<file path="config.mk">
export PLATFORM = ihp-sg13g2
export DESIGN_NAME = controller
export DESIGN_NICKNAME = d
export VERILOG_FILES = /design/src/rtl/controller_pkg.sv /design/src/rtl/controller.sv
export SDC_FILE = /design/constraint.sdc
export NUM_CORES = 1
export LEC_CHECK = 0
export BUFFER_PORTS_ARGS = -buffer_cell sg13g2_buf_2
export CAP_MARGIN = 30
export CORE_AREA = 17 17 80 83
export DETAILED_ROUTE_END_ITERATION = 7
export DIE_AREA = 0 0 97 100
export PLACE_DENSITY = 0.34
export SYNTH_ARGS = -nofsm -noshare
export SYNTH_HDL_FRONTEND = slang
export SYNTH_SLANG_ARGS = --single-unit
export TNS_END_PERCENT = 50
</file>
<file path="constraint.sdc">
create_clock -name clk -period 1.1 [get_ports clk]
set_input_delay 0.33 -clock clk [delete_from_list [all_inputs] [get_ports clk]]
set_output_delay 0.33 -clock clk [all_outputs]
set_load 0.01 [all_outputs]
</file>
<file path="src/rtl/controller_pkg.sv">
// Shared ISA definitions for the RISC CPU: opcode and instruction-phase
// encodings, plus the ALU-class opcode membership helper.
package cpu_pkg;

    typedef enum logic [2:0] {
        HLT = 3'd0,
        SKZ = 3'd1,
        ADD = 3'd2,
        AND = 3'd3,
        XOR = 3'd4,
        LDA = 3'd5,
        STO = 3'd6,
        JMP = 3'd7
    } opcode_e;

    typedef enum logic [2:0] {
        INST_ADDR  = 3'd0,
        INST_FETCH = 3'd1,
        INST_LOAD  = 3'd2,
        IDLE       = 3'd3,
        OP_ADDR    = 3'd4,
        OP_FETCH   = 3'd5,
        ALU_OP     = 3'd6,
        STORE      = 3'd7
    } phase_e;

    // Opcodes whose operand is read from memory and loaded into the accumulator
    function automatic logic is_aluop(input logic [2:0] op);
        return (op == ADD) || (op == AND) || (op == XOR) || (op == LDA);
    endfunction

endpackage

</file>
<file path="src/rtl/controller.sv">
// 8-phase instruction sequencer with sticky HALTED state.
// Optional single-step gating at INST_ADDR when CTRL_STEP_EN is defined.
module controller
    import cpu_pkg::*;
(
    input  logic       clk,
    input  logic       rst,
    input  logic [2:0] opcode,
    input  logic       zero,
`ifdef CTRL_STEP_EN
    input  logic       step,
`endif
    output logic       sel,
    output logic       rd,
    output logic       ld_ir,
    output logic       halt,
    output logic       inc_pc,
    output logic       ld_ac,
    output logic       ld_pc,
    output logic       wr,
    output logic       data_e
);

    phase_e r_phase;
    logic   r_halted;
    logic   w_aluop;
    logic   w_hold;

    assign w_aluop = is_aluop(opcode);

`ifdef CTRL_STEP_EN
    assign w_hold = (r_phase == INST_ADDR) && !step;
`else
    assign w_hold = 1'b0;
`endif

    always_ff @(posedge clk) begin
        if (rst) begin
            r_phase  <= INST_ADDR;
            r_halted <= 1'b0;
        end else if (!r_halted) begin
            if (r_phase == OP_ADDR && opcode == HLT) begin
                r_halted <= 1'b1;
            end else if (!w_hold) begin
                r_phase <= phase_e'(r_phase + 3'd1);
            end
        end
    end

    // Strobes decode the live opcode/zero so SKZ sees zero within ALU_OP itself
    always_comb begin
        sel    = 1'b0;
        rd     = 1'b0;
        ld_ir  = 1'b0;
        halt   = 1'b0;
        inc_pc = 1'b0;
        ld_ac  = 1'b0;
        ld_pc  = 1'b0;
        wr     = 1'b0;
        data_e = 1'b0;
        if (r_halted) begin
            halt = 1'b1;
        end else begin
            case (r_phase)
                INST_ADDR: begin
                    sel = 1'b1;
                end
                INST_FETCH: begin
                    sel = 1'b1;
                    rd  = 1'b1;
                end
                INST_LOAD, IDLE: begin
                    sel   = 1'b1;
                    rd    = 1'b1;
                    ld_ir = 1'b1;
                end
                OP_ADDR: begin
                    inc_pc = 1'b1;
                    halt   = (opcode == HLT);
                end
                OP_FETCH: begin
                    rd = w_aluop;
                end
                ALU_OP: begin
                    rd     = w_aluop;
                    inc_pc = (opcode == SKZ) && zero;
                    ld_pc  = (opcode == JMP);
                    data_e = (opcode == STO);
                end
                STORE: begin
                    rd     = w_aluop;
                    ld_ac  = w_aluop;
                    ld_pc  = (opcode == JMP);
                    wr     = (opcode == STO);
                    data_e = (opcode == STO);
                end
                default: ;
            endcase
        end
    end

    a_rd_wr_excl: assert property (@(posedge clk) disable iff (rst) !(rd && wr));

endmodule

</file>
<file path="ihp-sg13g2_excerpts/config.mk">
# Some lines of ihp-sg13g2/config.mk
# A value set with ?= is a default, which the design's own settings replace.
export DONT_USE_CELLS += \
sg13g2_lgcp_1 \
sg13g2_sighold \
sg13g2_slgcp_1 \
sg13g2_dfrbp_2
export IO_PLACER_V ?= Metal2
export IO_PLACER_H ?= Metal3
export MIN_ROUTING_LAYER    ?= Metal2
export MAX_ROUTING_LAYER    ?= Metal5
</file>
<file path="ihp-sg13g2_excerpts/tech.lef">
# Some lines of ihp-sg13g2/lef/sg13g2_tech.lef
LAYER Metal2
  TYPE ROUTING ;
  DIRECTION VERTICAL ;
  PITCH 0.48 ;
  WIDTH 0.20 ;
END Metal2
LAYER Metal3
  TYPE ROUTING ;
  DIRECTION HORIZONTAL ;
  PITCH 0.42 ;
  WIDTH 0.20 ;
END Metal3
LAYER Metal4
  TYPE ROUTING ;
  DIRECTION VERTICAL ;
  PITCH 0.48 ;
  WIDTH 0.20 ;
END Metal4
LAYER Metal5
  TYPE ROUTING ;
  DIRECTION HORIZONTAL ;
  PITCH 0.42 ;
  WIDTH 0.20 ;
END Metal5
# Some lines of ihp-sg13g2/lef/sg13g2_stdcell.lef
SITE CoreSite
  CLASS CORE ;
  SIZE 0.48 BY 3.78 ;
END CoreSite
</file>
<file path="ihp-sg13g2_excerpts/setRC.tcl">
# Some lines of ihp-sg13g2/setRC.tcl
# kohm/um and pF/um, for estimates until the routed wires are extracted.
set_layer_rc -layer Metal2 -resistance 2.53519E-03 -capacitance 1.69121E-04
set_layer_rc -layer Metal3 -resistance 1.54329E-03 -capacitance 1.82832E-04
set_layer_rc -layer Metal4 -resistance 6.31424E-04 -capacitance 1.66454E-04
set_layer_rc -layer Metal5 -resistance 6.84051E-04 -capacitance 8.57431E-05
set_wire_rc -signal -resistance 2.07259E-03 -capacitance 1.73072E-04
set_wire_rc -clock -resistance 2.48603E-03 -capacitance 1.44812E-04
</file>
<file path="ihp-sg13g2_excerpts/cells.lib">
/* An excerpt, not the whole library; the values are those that the flow read. Cells: for some kinds
   of gate, the type with the most instances after synthesis (run 1). Some cells of the worst setup
   path after synthesis (run 1) are included. Some of that path's arcs have their delay table, in
   full. Further tables are examples, with their first few index points only. Everything else is
   left out. */
/* ihp-sg13g2/lib/sg13g2_stdcell_typ_1p20V_25C.lib */
library (sg13g2_stdcell_typ_1p20V_25C) {
  delay_model : table_lookup;
  capacitive_load_unit (1,pf);
  leakage_power_unit : "1pW";
  time_unit : "1ns";
  voltage_unit : "1V";
  nom_temperature : 25;
  nom_voltage : 1.2;
  operating_conditions (sg13g2_stdcell_typ_1p20V_25C) {
    process : 1;
    temperature : 25;
    voltage : 1.2;
  }
  lu_table_template (TIMING_DELAY_7x7ds1) {
    variable_1 : input_net_transition;
    variable_2 : total_output_net_capacitance;
  }
  power_lut_template (passive_POWER_7x1ds1) {
    variable_1 : input_transition_time;
  }
  cell (sg13g2_a21o_1) {
    area : 12.7008;
    cell_leakage_power : 158.296;
    pin (X) {
      direction : "output";
      function : "((A1*A2)+B1)";
      max_capacitance : 0.3;
    }
    pin (A1) {
      direction : "input";
      capacitance : 0.00271758;
      rise_capacitance : 0.00270998;
      fall_capacitance : 0.00272519;
    }
    pin (A2) {
      direction : "input";
      capacitance : 0.00280734;
      rise_capacitance : 0.00285139;
      fall_capacitance : 0.00276328;
    }
    pin (B1) {
      direction : "input";
      capacitance : 0.00263163;
      rise_capacitance : 0.00269596;
      fall_capacitance : 0.00256731;
    }
  }
  cell (sg13g2_dfrbpq_1) {
    area : 48.9888;
    cell_leakage_power : 510.516;
    pin (Q) {
      direction : "output";
      function : "IQ";
      max_capacitance : 0.3;
      timing () {
        related_pin : "CLK";
        timing_sense : non_unate;
        timing_type : rising_edge;
        cell_rise (TIMING_DELAY_7x7ds1) {
          index_1 ("0.0186, 0.0966, 0.174, 0.3294, 0.6408, 1.263, 2.5074");
          index_2 ("0.001, 0.0234, 0.039, 0.0648, 0.108, 0.18, 0.3");
          values ( \
            "0.156312, 0.221556, 0.264872, 0.336742, 0.456284, 0.655461, 0.98727", \
            "0.193883, 0.259702, 0.303134, 0.374646, 0.494267, 0.693571, 1.02603", \
            "0.219552, 0.28525, 0.328671, 0.400172, 0.519756, 0.718981, 1.05283", \
            "0.258003, 0.323679, 0.367198, 0.438686, 0.558207, 0.75734, 1.0894", \
            "0.313349, 0.378983, 0.422406, 0.494019, 0.613563, 0.812697, 1.14462", \
            "0.389671, 0.455303, 0.498808, 0.570266, 0.689911, 0.889149, 1.22102", \
            "0.492522, 0.55849, 0.601935, 0.673454, 0.793027, 0.992345, 1.32417" \
          );
        }
      }
    }
    pin (CLK) {
      direction : "input";
      capacitance : 0.00276968;
      rise_capacitance : 0.00296935;
      fall_capacitance : 0.00253673;
      internal_power () {
        rise_power (passive_POWER_7x1ds1) {
          index_1 ("0.0186, 0.0966, 0.174");
          values ( \
            "0.0110468, 0.0106605, 0.0106869" \
          );
        }
      }
    }
    pin (D) {
      direction : "input";
      capacitance : 0.00141962;
      rise_capacitance : 0.00140953;
      fall_capacitance : 0.00142972;
    }
    pin (RESET_B) {
      direction : "input";
      capacitance : 0.00508666;
      rise_capacitance : 0.00509659;
      fall_capacitance : 0.00507838;
    }
    ff (IQ,IQN) {
      clear : "RESET_B'";
      clocked_on : "CLK";
      next_state : "D";
    }
  }
  cell (sg13g2_inv_1) {
    area : 5.4432;
    cell_leakage_power : 63.0032;
    pin (Y) {
      direction : "output";
      function : "!(A)";
      max_capacitance : 0.3;
    }
    pin (A) {
      direction : "input";
      capacitance : 0.00286745;
      rise_capacitance : 0.0029192;
      fall_capacitance : 0.00281571;
    }
  }
  cell (sg13g2_nor2_1) {
    area : 7.2576;
    cell_leakage_power : 82.9235;
    pin (Y) {
      direction : "output";
      function : "!(A+B)";
      max_capacitance : 0.3;
    }
    pin (A) {
      direction : "input";
      capacitance : 0.00304068;
      rise_capacitance : 0.00301218;
      fall_capacitance : 0.00306918;
    }
    pin (B) {
      direction : "input";
      capacitance : 0.00291906;
      rise_capacitance : 0.00299277;
      fall_capacitance : 0.00284534;
    }
  }
  cell (sg13g2_nor3_2) {
    area : 16.3296;
    pin (Y) {
      direction : "output";
      function : "!(A+B+C)";
      max_capacitance : 0.6;
      timing () {
        related_pin : "B";
        timing_sense : negative_unate;
        timing_type : combinational;
        cell_rise (TIMING_DELAY_7x7ds1) {
          index_1 ("0.0186, 0.0966, 0.174, 0.3294, 0.6408, 1.263, 2.5074");
          index_2 ("0.001, 0.0468, 0.078, 0.1296, 0.216, 0.36, 0.6");
          values ( \
            "0.0646975, 0.269395, 0.406645, 0.633352, 1.01275, 1.64505, 2.69874", \
            "0.0892436, 0.298488, 0.43628, 0.663492, 1.04352, 1.67575, 2.72967", \
            "0.103805, 0.324675, 0.46273, 0.689967, 1.07028, 1.70316, 2.75697", \
            "0.121817, 0.374676, 0.516109, 0.744561, 1.12484, 1.75806, 2.81241", \
            "0.144463, 0.459076, 0.61494, 0.853322, 1.23753, 1.87139, 2.92623", \
            "0.178861, 0.584793, 0.771326, 1.04058, 1.44919, 2.09473, 3.1501", \
            "0.233236, 0.762208, 1.00207, 1.33103, 1.8054, 2.50736, 3.5984" \
          );
        }
      }
    }
    pin (A) {
      direction : "input";
      capacitance : 0.00575969;
      rise_capacitance : 0.00569391;
      fall_capacitance : 0.00582547;
    }
    pin (B) {
      direction : "input";
      capacitance : 0.0057518;
      rise_capacitance : 0.00575015;
      fall_capacitance : 0.00575344;
    }
    pin (C) {
      direction : "input";
      capacitance : 0.00557185;
      rise_capacitance : 0.00574315;
      fall_capacitance : 0.00540054;
    }
  }
  cell (sg13g2_xnor2_1) {
    area : 14.5152;
    cell_leakage_power : 194.767;
    pin (Y) {
      direction : "output";
      function : "!(A^B)";
      max_capacitance : 0.3;
    }
    pin (A) {
      direction : "input";
      capacitance : 0.00562179;
      rise_capacitance : 0.00565498;
      fall_capacitance : 0.0055886;
    }
    pin (B) {
      direction : "input";
      capacitance : 0.00508831;
      rise_capacitance : 0.00510961;
      fall_capacitance : 0.00506701;
    }
  }
}
</file>
Word level (Yosys, flattened, before mapping)
Index checks and enable logic that the tools add are counted.

cells by class
  add/subtract/negate cells = 1
  eq/ne operators = 14
  multiplexer cells = 20
  bitwise gates (word level) = 2
  reductions and logical operators = 13

operators with widths
  operator               number
  $eq A3 B3 Y1 const B   8
  $mux W1                18
  $eq A3 B2 Y1 const B   4
  $eq A3 B1 Y1 const B   2
  $logic_not A3 Y1       2
  $reduce_or A3 Y1       2
  $pmux W1 S2            2
  $reduce_or A2 Y1       2
  $reduce_or A4 Y1       1
  $add A3 B1 Y3 const B  1
  $logic_or A1 B1 Y1     3
  $logic_and A1 B1 Y1    2
  $not A1 Y1             2
  $reduce_and A2 Y1      1

storage, ports and cells
  register bits = 4
  input port bits = 6
  output and inout bits = 9
  word-level logic and storage cells = 52

Logic depth before layout (Yosys ltp)
Gate-level depths: netlist (run 1).

  word-level depth = 6
  depth in mapped cells = 3
  mapped depth without buffers = 3

Least setup slack after synthesis (run 1)
No wires, ideal clock.

  path kind = reg2out
  from = register r_phase[1]
  to = output port wr
  arrival time = 0.663 ns
  required time = 0.770 ns
  path slack = 0.107 ns
  cell stages (with the launch flop) = 4
  path buffers = 0
  path through = dfrbpq_1 -> nand3b_1 -> nor3_2 -> and2_1

on the way
  word-level cells in the longest chain between the ends = 3

ends and longest elaborated chain
  item                      line              text
  start: declaration        controller.sv:24  phase_e r_phase;
  start signal: assignment  controller.sv:45  r_phase <= phase_e'(r_phase + 3'd1);
  $eq A3 B3 Y1              controller.sv:64  case (r_phase)
  $mux W1                   controller.sv:64
  $mux W1                   controller.sv:61  if (r_halted) begin
  end: declaration          controller.sv:20  output logic wr,

No other way between the ends.

Worst setup path after layout (run 1)
  from = register r_halted
  to = output port wr

on the way
  word-level cells in the longest chain between the ends = 1

ends and longest elaborated chain
  item                      line              text
  start: declaration        controller.sv:25  logic r_halted;
  start signal: assignment  controller.sv:40  r_halted <= 1'b0;
  start signal: assignment  controller.sv:43  r_halted <= 1'b1;
  $mux W1                   controller.sv:61

No other way between the ends.

The excerpt's cells in the synthesized netlist (run 1)
cells by type
  cell type         number  area (um2)
  dfrbpq_1          4       196.0
  nor2_1            4       29.0
  inv_1             3       16.3
  xnor2_1           2       29.0
  a21o_1            2       25.4
  nor3_2            1       16.3
  other types (13)  20      206.8
  total             36      518.9

Worst setup path after synthesis (run 1), arc by arc
No wires, ideal clock.

start of the path
  path kind = reg2out
  clock arrival at the launching flip-flop = 0.0000 ns

arcs
  cell type  pins      transitions   input transition (ns)  fanout  output load (pF)  arc delay (ns)  output arrival (ns)
  dfrbpq_1   CLK -> Q  rise -> rise  0.0000                 7       0.0260            0.2196          0.2196
  nand3b_1   B -> Y    rise -> fall  0.1135                 3       0.0118            0.1562          0.3758
  nor3_2     B -> Y    fall -> rise  0.1296                 2       0.0126            0.1496          0.5255
  and2_1     B -> X    rise -> rise  0.1236                 1       0.0100            0.1373          0.6628

end of the path
  arrival time = 0.6628 ns
  required time = 0.7700 ns
  path slack = 0.1072 ns

==> results of run 1 <==
[routing by layer]
metal   wire length, µm  share of wire (%)  vias up  global-route usage (%)
Metal3              616                 48        0                    3.99
Metal5                0                  0        -                       0
Metal1                -                  -      184                       -
Metal4                0                  0        0                       0
Metal2              668                 52      132                    5.22
[layout make-up]
| type | count | area [µm²] | share of cell area (%) |
|---|---|---|---|
| clock buffer | 3 | 27.2 | 3.10 |
| inverter | 3 | 16.3 | 1.86 |
| multi-input combinational | 28 | 314 | 35.7 |
| sequential | 4 | 203 | 23.1 |
| tie | 4 | 29.0 | 3.31 |
| timing repair buffer | 26 | 288 | 32.9 |
[cells by family after synthesis]
| family | Yosys count | synth area share (%) |
|---|---|---|
| compound gates | 5 | 11.2 |
| xor+xnor | 3 | 8.39 |
| buf+inv | 3 | 3.15 |
| flops | 4 | 37.8 |
| other cells | 1 | 1.40 |
| simple gates | 20 | 38.1 |
[worst max-delay path, stage by stage, from the launching register on]
cell             delay (ns)
sg13g2_dfrbpq_2        0.18
sg13g2_nand3b_1        0.15
sg13g2_nor3_2          0.12
sg13g2_and2_1          0.10
sg13g2_buf_2           0.08
[cell usage after synthesis (all sizes together)]
cell type  number
inv             3
dfrbpq          4
a21oi           2
nor2b           3
xnor2           2
nor3            3
a221oi          1
a21o            2
nand3b          2
nor2            4
nor4            1
xor2            1
nand2b          1
tiehi           1
nand2           2
and2            2
nand3           1
or2             1
[through the flow]
step	util [%]	area, µm²	power (µW)	worst slack [ns]	std cells
floorplan	-	541	251	0.107	39
global placement	19.1	720	287	-0.0378	60
detailed placement	19.1	720	286	-0.0574	60
CTS	23.0	867	396	-0.0358	68
global route	23.3	878	417	-0.108	68
finish	23.3	878	395	-0.0108	68
[report_power, final]
group | internal (µW) | switching [µW]
clock network | 53.1 | 37.0
registers | 212 | 5.90
logic | 49.0 | 37.4
total | 314 | 80.3
[what timing repair did]
item / 4_1_cts / 5_1_grt
gates resized for setup: 7 / 3
endpoints found under the setup margin: 6 / 8
setup buffers: 5 / 0
pin swaps: 7 / 5
endpoints found under the hold margin: 0 / 0
[flip-flops by register name (all words and copies together) (netlist names)]
register and cells:
r_phase 3, r_halted 1
[worst paths after layout]
path                                  from  cells after the start  slack, ns    endpoint
worst max-delay path              r_halted                      4      -0.01          wr
worst min register to register  r_phase[0]                      2       0.34  r_phase[0]
worst max register to register  r_phase[1]                      5       0.31  r_phase[2]
worst min-delay path                   rst                      2       0.33    r_halted
==> metrics.txt, run 1 <==
# TYPE chip_impl_metric gauge
chip_impl_metric{name="synth.top_cell.area_share",unit="%"} 37.8
chip_impl_metric{name="yosys_register_bits",unit=""} 4
chip_impl_metric{name="finalHoldViolations",unit=""} 0
chip_impl_metric{name="setup_ws",unit="ns"} -0.0108
chip_impl_metric{name="cts-root-to-sink-buffers",unit=""} 2
chip_impl_metric{name="num_antenna_cells",unit=""} 0
chip_impl_metric{name="critical_path_peak_fanout",unit=""} 3
chip_impl_info{name="status",value="complete, but fails checks"} 1
chip_impl_metric{name="floorplan.die_area",unit="µm²"} 9700
chip_impl_info{name="clock_tree.root_cell",value="sg13g2_buf_2"} 1
chip_impl_metric{name="gp_routability_congestion",unit=""} 0.461
chip_impl_metric{name="antenna_violations_before_repair",unit=""} 0
chip_impl_metric{name="skew_final",unit="ns"} 0.000576
chip_impl_metric{name="post_synth_inst_count",unit=""} 36
chip_impl_metric{name="core.rowCount",unit=""} 16
chip_impl_metric{name="worstMarginPinSlew",unit="ns"} 0.129
chip_impl_metric{name="floorplan.tapcells",unit=""} 0
chip_impl_metric{name="dr_total_vias",unit=""} 316
chip_impl_metric{name="power.leakage",unit="µW"} 0.182
chip_impl_metric{name="postRouteAntennaNets",unit=""} 0
chip_impl_metric{name="slew_headroom",unit="%"} 94.8
chip_impl_info{name="ys_top_cells_by_area",value="sg13g2_dfrbpq_1 38%, sg13g2_nor2_1 5.6%, sg13g2_xnor2_1 5.6%"} 1
chip_impl_metric{name="io_buffers",unit=""} 14
chip_impl_metric{name="grt_overflow_total",unit=""} 0
chip_impl_metric{name="first_pass_iteration_count_of_the_detailed_router",unit=""} 2
chip_impl_info{name="end_kind",value="output port"} 1
chip_impl_metric{name="grtUsageTotal",unit="%"} 2.26
chip_impl_info{name="setup.worst_path.start_class",value="register"} 1
chip_impl_metric{name="grt_pass1_vias",unit=""} 377
chip_impl_info{name="mostFrequentLayoutCells",value="16 x sg13g2_buf_2, 11 x sg13g2_buf_1, 4 x sg13g2_nor2_1, 4 x sg13g2_dfrbpq_2, 4 x sg13g2_tiehi"} 1
chip_impl_metric{name="clock-sinks",unit=""} 4
chip_impl_metric{name="finalSetupViolCount",unit=""} 1
chip_impl_metric{name="cellPowerDensity",unit="nW/µm²"} 449
chip_impl_metric{name="drv_fanout",unit=""} 0
chip_impl_metric{name="filler_cells",unit=""} 285
chip_impl_metric{name="drv_cap",unit=""} 0
chip_impl_metric{name="synth-seq-area-share",unit="%"} 37.8
chip_impl_metric{name="area_growth_syn_to_layout",unit="%"} 69.2
chip_impl_info{name="failed_checks",value="negative setup slack"} 1
chip_impl_metric{name="io-pin-count",unit=""} 15
chip_impl_metric{name="grt_first_pass_wirelength",unit="µm"} 2230
chip_impl_metric{name="post_drt_via_cell_ratio",unit=""} 4.65
chip_impl_metric{name="achievable-frequency",unit="MHz"} 900
chip_impl_metric{name="period_share",unit="%"} 101
chip_impl_metric{name="cts_buffers",unit=""} 3
chip_impl_metric{name="fraction_of_final_layout_cells_sized_beyond_drive_strength_1",unit="%"} 38.2
chip_impl_info{name="mostFrequentLayoutCell",value="sg13g2_buf_2"} 1
chip_impl_metric{name="cts.reportedPaths.clkPinSlew",unit="ns"} 0.03
chip_impl_info{name="tritoncts",value="done"} 1
chip_impl_metric{name="drc_errors",unit=""} 0
chip_impl_metric{name="floorplan.core_area",unit="µm²"} 3770
chip_impl_metric{name="cts_hold_buf",unit=""} 0
chip_impl_metric{name="detail_routed_net_length_per_standard_cell",unit="µm"} 18.9
chip_impl_metric{name="timing_max_transition_violations_final",unit=""} 0
chip_impl_info{name="unrepaired_setup_endpoints_after_global_routing",value="yes"} 1
chip_impl_metric{name="tns",unit="ns"} -0.0108
chip_impl_metric{name="arrival_time_at_the_worst_endpoint",unit="ns"} 0.78
chip_impl_metric{name="syn_avg_cell_area",unit="µm²"} 14.4
chip_impl_metric{name="synth-warning-count",unit=""} 1
chip_impl_info{name="min_path_type",value="input port to register"} 1
chip_impl_metric{name="ir_drop",unit="mV"} 4.92
chip_impl_metric{name="worst_skew_late_latency",unit="ns"} 0.14
chip_impl_metric{name="crit_required",unit="ns"} 0.77
chip_impl_metric{name="grt_start_max_net_pins",unit=""} 9
chip_impl_info{name="synth_largest_area_cell",value="sg13g2_dfrbpq_1"} 1
chip_impl_metric{name="period_needed",unit="ns"} 1.11
chip_impl_metric{name="die_width",unit="µm"} 97
chip_impl_metric{name="detail_route.iter0.violations",unit=""} 11
chip_impl_metric{name="floorplan.initialDensity",unit="%"} 13.7
chip_impl_metric{name="dp_hpwl",unit="µm"} 1070
chip_impl_metric{name="mappedNetlistArea",unit="µm²"} 519
chip_impl_metric{name="yosysUniqueCellTypes",unit=""} 19
chip_impl_info{name="worst-setup-path-type",value="register to output port"} 1
chip_impl_metric{name="cts.htree.levels",unit=""} 1
chip_impl_metric{name="floorplan.die.height",unit="µm"} 100
chip_impl_metric{name="num-nets-final",unit=""} 76
chip_impl_metric{name="final.hold.worst_slack",unit="ns"} 0.330
chip_impl_metric{name="finalWirelength",unit="µm"} 1280
Note: power is estimated with default switching activity, not from simulation.
==> run 2, diff against run 1 <==
--- a/config.mk
+++ b/config.mk
@@ -7,10 +7,12 @@
 export LEC_CHECK = 0
 export BUFFER_PORTS_ARGS = -buffer_cell sg13g2_buf_2
 export CAP_MARGIN = 30
+export CELL_PAD_IN_SITES_DETAIL_PLACEMENT = 2
+export CELL_PAD_IN_SITES_GLOBAL_PLACEMENT = 2
 export CORE_AREA = 17 17 80 83
 export DETAILED_ROUTE_END_ITERATION = 7
 export DIE_AREA = 0 0 97 100
-export PLACE_DENSITY = 0.34
+export PLACE_DENSITY = 0.47
 export SYNTH_ARGS = -nofsm -noshare
 export SYNTH_HDL_FRONTEND = slang
 export SYNTH_SLANG_ARGS = --single-unit
==> run 2 against run 1 <==
The run still ends with negative setup slack unresolved. Non-clock buffer count grew 4. Fmax shrank 1.8%. Wire length up 20%. Sequential power hardly changed. Via count rose by 2.5%. Design area grew 8.7%. Largest cell class is now buffers.
==> metrics.txt, run 2 (synthesized netlist as in run 1, its figures left out) <==
# TYPE chip_impl_metric gauge
chip_impl_metric{name="grt_first_pass_wirelength",unit="µm"} 2560
chip_impl_metric{name="cts.reportedPaths.clkPinSlew",unit="ns"} 0.03
chip_impl_metric{name="fraction_of_final_layout_cells_sized_beyond_drive_strength_1",unit="%"} 50.0
chip_impl_metric{name="post_drt_via_cell_ratio",unit=""} 4.50
chip_impl_metric{name="achievable-frequency",unit="MHz"} 884
chip_impl_metric{name="floorplan.die.height",unit="µm"} 100
chip_impl_info{name="status",value="complete, but fails checks"} 1
chip_impl_metric{name="cts.htree.levels",unit=""} 1
chip_impl_metric{name="floorplan.tapcells",unit=""} 0
chip_impl_metric{name="slew_headroom",unit="%"} 94.9
chip_impl_metric{name="ir_drop",unit="mV"} 3.90
chip_impl_metric{name="timing_max_transition_violations_final",unit=""} 0
chip_impl_metric{name="finalWirelength",unit="µm"} 1550
chip_impl_metric{name="gp_routability_congestion",unit=""} 0.461
chip_impl_metric{name="grt_overflow_total",unit=""} 0
chip_impl_metric{name="tns",unit="ns"} -0.0610
chip_impl_metric{name="multiInputGateArea",unit="µm²"} 330
chip_impl_info{name="failed_checks",value="negative setup slack"} 1
chip_impl_metric{name="floorplan.die_area",unit="µm²"} 9700
chip_impl_metric{name="routedLengthmetal2",unit="µm"} 786
chip_impl_info{name="end_kind",value="output port"} 1
chip_impl_info{name="unrepaired_setup_endpoints_after_global_routing",value="yes"} 1
chip_impl_metric{name="grt_pass1_vias",unit=""} 417
chip_impl_metric{name="detail_routed_net_length_per_standard_cell",unit="µm"} 21.5
chip_impl_metric{name="seq_area",unit="µm²"} 201
chip_impl_metric{name="finalHoldViolations",unit=""} 0
chip_impl_metric{name="first_pass_iteration_count_of_the_detailed_router",unit=""} 3
chip_impl_info{name="largestRegisters",value="r_phase: 3 flops, r_halted: 1 flops"} 1
chip_impl_info{name="register_bank_with_the_most_flops",value="r_phase"} 1
chip_impl_info{name="min_path_type",value="input port to register"} 1
chip_impl_metric{name="critical_path_peak_fanout",unit=""} 4
chip_impl_info{name="clock_tree.root_cell",value="sg13g2_buf_2"} 1
chip_impl_metric{name="setup_ws",unit="ns"} -0.0307
chip_impl_metric{name="io-pin-count",unit=""} 15
chip_impl_metric{name="drv_cap",unit=""} 0
chip_impl_metric{name="worstMarginPinSlew",unit="ns"} 0.129
chip_impl_metric{name="floorplan.core_area",unit="µm²"} 3770
chip_impl_metric{name="num-nets-final",unit=""} 80
chip_impl_metric{name="cts_hold_buf",unit=""} 0
chip_impl_info{name="tritoncts",value="done"} 1
chip_impl_metric{name="cts_buffers",unit=""} 3
chip_impl_metric{name="crit_required",unit="ns"} 0.77
chip_impl_metric{name="grtUsageTotal",unit="%"} 2.62
chip_impl_metric{name="grt_start_max_net_pins",unit=""} 9
chip_impl_metric{name="power.total",unit="µW"} 407
chip_impl_metric{name="postRouteAntennaNets",unit=""} 0
chip_impl_metric{name="floorplan.initialDensity",unit="%"} 13.7
chip_impl_metric{name="detail_route.iter0.violations",unit=""} 12
chip_impl_metric{name="worst_skew_late_latency",unit="ns"} 0.14
chip_impl_info{name="worst-setup-path-type",value="register to output port"} 1
chip_impl_metric{name="io_buffers",unit=""} 14
chip_impl_info{name="mostFrequentLayoutCell",value="sg13g2_buf_2"} 1
chip_impl_metric{name="period_needed",unit="ns"} 1.13
chip_impl_metric{name="fin_cells",unit=""} 72
chip_impl_metric{name="placedCellCount",unit=""} 60
chip_impl_info{name="mostFrequentLayoutCells",value="21 x sg13g2_buf_2, 8 x sg13g2_buf_1, 4 x sg13g2_tiehi"} 1
chip_impl_metric{name="dpl_cell_area",unit="µm²"} 719
chip_impl_metric{name="core.rowCount",unit=""} 16
chip_impl_metric{name="metal3WireLength",unit="µm"} 744
chip_impl_metric{name="skew_final",unit="ns"} 0.000736
chip_impl_metric{name="cellPowerDensity",unit="nW/µm²"} 426
chip_impl_metric{name="filler_cells",unit=""} 284
chip_impl_metric{name="dp_hpwl",unit="µm"} 1130
chip_impl_metric{name="metal4RoutedLength",unit="µm"} 16
chip_impl_metric{name="clock-sinks",unit=""} 4
chip_impl_metric{name="drv_fanout",unit=""} 0
chip_impl_metric{name="dr_total_vias",unit=""} 324
chip_impl_metric{name="num_antenna_cells",unit=""} 0
chip_impl_info{name="setup.worst_path.start_class",value="register"} 1
chip_impl_metric{name="power.leakage",unit="µW"} 0.179
chip_impl_metric{name="period_share",unit="%"} 103
chip_impl_metric{name="antenna_violations_before_repair",unit=""} 0
chip_impl_metric{name="drc_errors",unit=""} 0
chip_impl_metric{name="arrival_time_at_the_worst_endpoint",unit="ns"} 0.80
chip_impl_metric{name="finish.instance_area",unit="µm²"} 954
chip_impl_metric{name="number_of_flip_flops_under_the_largest_register_name",unit=""} 3
chip_impl_metric{name="fin_util",unit="%"} 25.3
chip_impl_metric{name="cts-root-to-sink-buffers",unit=""} 2
chip_impl_metric{name="finalSetupViolCount",unit=""} 3
chip_impl_metric{name="area_growth_syn_to_layout",unit="%"} 83.9
chip_impl_metric{name="die_width",unit="µm"} 97
==> run 2: final cells by class <==
class                   instances  area share (%)
flip-flops and latches          4            21.1
tie cells                       4            3.04
multi-input cells              28            34.6
clock buffers                   3            2.85
inverters                       3            1.71
repair buffers                 30            36.7
==> run 2: power by group <==
group          total, µW  internal (µW)  switching, µW
Clock               92.2           53.2           38.8
Combinational       96.7           56.3           40.3
Sequential           218            212           6.29
Total                407            321           85.4
==> run 2: path summary, 6_finish.rpt <==
path / from / to / slack (ns) / depth (start not counted)
worst max-delay path: r_phase[1] / wr / -0.03 / 5
worst min-delay path: rst / r_phase[0] / 0.33 / 2
worst max register to register: r_phase[1] / r_phase[0] / 0.09 / 9
worst min register to register: r_phase[0] / r_phase[0] / 0.35 / 2
==> run 2: per-stage QoR <==
step                      worst slack (ns)  hold WS, ns
after global placement             -0.0336        0.366
after global routing                -0.105        0.326
after floorplan                      0.107        0.312
after detailed placement           -0.0484        0.369
final                              -0.0307        0.330
after CTS                          -0.0379        0.328
==> run 2: critical path: stages (launching register included) <==
cell	delay, ns
sg13g2_dfrbpq_2	0.19
sg13g2_nand3b_1	0.10
sg13g2_buf_4	0.10
sg13g2_nor3_2	0.08
sg13g2_and2_1	0.11
sg13g2_buf_2	0.08
==> run 2: per-layer routing <==
metal	global-route usage (%)	share of wire (%)
Metal3	4.52	48
Metal5	0	0
Metal4	0	1.0
Metal2	6.18	51
==> run 2: what timing repair did <==
item,CTS,global route
setup buffers,9,1
hold endpoints to repair,0,0
resized for setup,7,14
setup endpoints to repair,6,9
pin swaps,7,6
==> run 3, diff against run 2 <==
--- a/config.mk
+++ b/config.mk
@@ -9,9 +9,9 @@
 export CAP_MARGIN = 30
 export CELL_PAD_IN_SITES_DETAIL_PLACEMENT = 2
 export CELL_PAD_IN_SITES_GLOBAL_PLACEMENT = 2
-export CORE_AREA = 17 17 80 83
+export CORE_AREA = 18 18 81 84
 export DETAILED_ROUTE_END_ITERATION = 7
-export DIE_AREA = 0 0 97 100
+export DIE_AREA = 0 0 99 102
 export PLACE_DENSITY = 0.47
 export SYNTH_ARGS = -nofsm -noshare
 export SYNTH_HDL_FRONTEND = slang
==> run 3 against run 2 <==
The run still ends with negative setup slack unresolved. Fmax barely moved. Worst hold slack improved by 0.0023 ns. Sequential cell count unchanged. Setup slack barely moved. Highest routed layer is now Metal3. Sequential share of layout area is 1.0 points higher.
==> metrics.txt, run 3 (synthesized netlist as in run 1, its figures left out) <==
# TYPE chip_impl_metric gauge
chip_impl_info{name="status",value="complete, but fails checks"} 1
chip_impl_info{name="failed_checks",value="negative setup slack"} 1
chip_impl_metric{name="slew_headroom",unit="%"} 94.6
chip_impl_info{name="critical_path.cell_chain",value="nand3b_1 -> buf_4 -> nor3_2 -> and2_1 -> buf_2"} 1
chip_impl_metric{name="cellPowerDensity",unit="nW/µm²"} 438
chip_impl_metric{name="drv_fanout",unit=""} 0
chip_impl_metric{name="number_of_flip_flops_under_the_largest_register_name",unit=""} 3
chip_impl_metric{name="floorplan.tapcells",unit=""} 0
chip_impl_info{name="register_bank_with_the_most_flops",value="r_phase"} 1
chip_impl_info{name="end_kind",value="output port"} 1
chip_impl_metric{name="num_antenna_cells",unit=""} 0
chip_impl_info{name="timing.critical_path.slowest_stage_cell",value="sg13g2_dfrbpq_2"} 1
chip_impl_metric{name="final.hold.worst_slack",unit="ns"} 0.332
chip_impl_metric{name="placedCellCount",unit=""} 60
chip_impl_metric{name="period_needed",unit="ns"} 1.13
chip_impl_metric{name="finalWirelength",unit="µm"} 1430
chip_impl_metric{name="filler_cells",unit=""} 315
chip_impl_metric{name="finalHoldViolations",unit=""} 0
chip_impl_metric{name="arrival_time_at_the_worst_endpoint",unit="ns"} 0.80
chip_impl_metric{name="floorplan.initialDensity",unit="%"} 12.9
chip_impl_metric{name="io-pin-count",unit=""} 15
chip_impl_metric{name="io_buffers",unit=""} 14
chip_impl_metric{name="postRouteAntennaNets",unit=""} 0
chip_impl_info{name="top_delay_family_on_crit_path",value="simple AND/OR/NAND/NOR gates"} 1
chip_impl_metric{name="grtUsageTotal",unit="%"} 2.22
chip_impl_metric{name="timing_max_transition_violations_final",unit=""} 0
chip_impl_metric{name="grt_overflow_total",unit=""} 0
chip_impl_metric{name="dpl_cell_area",unit="µm²"} 722
chip_impl_metric{name="skew_final",unit="ns"} 0.00188
chip_impl_metric{name="floorplan.core_area",unit="µm²"} 4010
chip_impl_metric{name="grt_first_pass_wirelength",unit="µm"} 2330
chip_impl_metric{name="power.leakage",unit="µW"} 0.194
chip_impl_metric{name="period_share",unit="%"} 103
chip_impl_metric{name="ir_drop",unit="mV"} 2.93
chip_impl_metric{name="metal4RoutedLength",unit="µm"} 0
chip_impl_metric{name="finish.instance_area",unit="µm²"} 902
chip_impl_metric{name="routedLengthmetal2",unit="µm"} 787
chip_impl_metric{name="num-nets-final",unit=""} 80
chip_impl_info{name="mostFrequentLayoutCells",value="17 x sg13g2_buf_2, 12 x sg13g2_buf_1, 4 x sg13g2_nor2_1, 4 x sg13g2_tiehi, 3 x sg13g2_inv_1"} 1
chip_impl_metric{name="worstMarginPinSlew",unit="ns"} 0.135
chip_impl_metric{name="area_growth_syn_to_layout",unit="%"} 73.8
chip_impl_metric{name="detail_routed_net_length_per_standard_cell",unit="µm"} 19.9
chip_impl_info{name="hold_path.startpoint",value="rst"} 1
chip_impl_info{name="worst_r2r_src",value="r_phase[1]"} 1
chip_impl_metric{name="first_pass_iteration_count_of_the_detailed_router",unit=""} 2
chip_impl_metric{name="core.rowCount",unit=""} 17
chip_impl_metric{name="floorplan.die.height",unit="µm"} 102
chip_impl_metric{name="dp_hpwl",unit="µm"} 1180
chip_impl_metric{name="die_width",unit="µm"} 99
chip_impl_metric{name="fraction_of_final_layout_cells_sized_beyond_drive_strength_1",unit="%"} 37.5
chip_impl_metric{name="clock-sinks",unit=""} 4
chip_impl_metric{name="achievable-frequency",unit="MHz"} 885
chip_impl_info{name="min_path_type",value="input port to register"} 1
chip_impl_metric{name="drv_cap",unit=""} 0
chip_impl_metric{name="finalSetupViolCount",unit=""} 4
chip_impl_metric{name="worst_skew_late_latency",unit="ns"} 0.13
chip_impl_info{name="tritoncts",value="done"} 1
chip_impl_metric{name="cts-root-to-sink-buffers",unit=""} 2
chip_impl_info{name="worst-setup-path-type",value="register to output port"} 1
chip_impl_metric{name="post_drt_via_cell_ratio",unit=""} 4.64
chip_impl_metric{name="multiInputGateArea",unit="µm²"} 308
chip_impl_metric{name="cts.reportedPaths.clkPinSlew",unit="ns"} 0.03
chip_impl_metric{name="cts_hold_buf",unit=""} 0
chip_impl_info{name="mostFrequentLayoutCell",value="sg13g2_buf_2"} 1
chip_impl_metric{name="crit_required",unit="ns"} 0.77
chip_impl_metric{name="seq_area",unit="µm²"} 200
chip_impl_metric{name="floorplan.die_area",unit="µm²"} 10100
chip_impl_metric{name="detail_route.iter0.violations",unit=""} 21
chip_impl_metric{name="setup_ws",unit="ns"} -0.0302
chip_impl_metric{name="dr_total_vias",unit=""} 334
chip_impl_info{name="crit_path_start",value="r_phase[1]"} 1
chip_impl_info{name="clock_tree.root_cell",value="sg13g2_buf_2"} 1
chip_impl_metric{name="drc_errors",unit=""} 0
chip_impl_info{name="setup.worst_path.start_class",value="register"} 1
chip_impl_metric{name="critPathMaxStageDelay",unit="ns"} 0.20
chip_impl_metric{name="critical_path_peak_fanout",unit=""} 4
chip_impl_metric{name="fin_cells",unit=""} 72
chip_impl_metric{name="grt_start_max_net_pins",unit=""} 9
chip_impl_metric{name="cts_buffers",unit=""} 3
chip_impl_info{name="unrepaired_setup_endpoints_after_global_routing",value="yes"} 1
chip_impl_metric{name="cts.htree.levels",unit=""} 1
chip_impl_metric{name="cp_num_buf_inv",unit=""} 2
chip_impl_info{name="largestRegisters",value="r_phase: 3 flops, r_halted: 1 flops"} 1
chip_impl_metric{name="antenna_violations_before_repair",unit=""} 0
chip_impl_metric{name="gp_routability_congestion",unit=""} 0.463
chip_impl_metric{name="metal3WireLength",unit="µm"} 646
chip_impl_metric{name="grt_pass1_vias",unit=""} 399
==> run 3: cell count changes in the layout (fill, tap and decap cells not counted), moves of 2 or more <==
cell           change
sg13g2_buf_1       +4
sg13g2_buf_2       -4
sg13g2_nor3_1      +2
sg13g2_nor3_2      -2
==> run 3: cell type report <==
class                   count  share of cell area, %
repair buffers             30                   35.6
clock buffers               3                   3.02
flip-flops and latches      4                   22.1
inverters                   3                   1.81
multi-input cells          28                   34.2
tie cells                   4                   3.22
==> run 3: stage by stage <==
stage | setup TNS, ns | setup slack, ns | total power (µW) | util, %
after CTS | -0.136 | -0.0426 | 390 | 21.5
after global placement | -0.0809 | -0.0546 | 288 | 18.0
final | -0.0597 | -0.0302 | 395 | 22.5
after global routing | -0.536 | -0.118 | 419 | 22.5
after floorplan | 0 | 0.107 | 251 | -
after detailed placement | -0.0956 | -0.0607 | 288 | 18.0
==> run 3: report_power, final <==
| group | switching (µW) | internal, µW |
|---|---|---|
| sequential | 7.93 | 211 |
| combinational | 36.9 | 51.3 |
| clock | 34.4 | 53.1 |
| total | 79.2 | 315 |
==> run 3: worst reg2reg max path, delay by kind of cell, from the launching register on <==
kind | cells | stage delay (ns)
AOI/OAI and AO/OA | 2 | 0.16
buffers and inverters | 6 | 0.42
and+or+nand+nor | 1 | 0.17
DFF | 1 | 0.20
==> run 3: repair_timing <==
item | 4_1_cts | 5_1_grt
setup endpoints to repair | 7 | 9
setup buffers | 7 | 2
pin swaps | 4 | 1
gates resized for setup | 5 | 4
==> run 3: metal layers <==
metal	global-route usage (%)	share of wire, %
Metal3	3.57	45
Metal5	0	0
Metal4	0	0
Metal2	5.50	55
==> run 3: path summary, 6_finish.rpt <==
path / depth (start not counted) / end / slack (ns)
worst max-delay path: 5 / wr / -0.03
worst min-delay path: 2 / r_phase[0] / 0.33
worst max register to register: 9 / r_phase[0] / 0.05
worst min register to register: 2 / r_phase[0] / 0.37
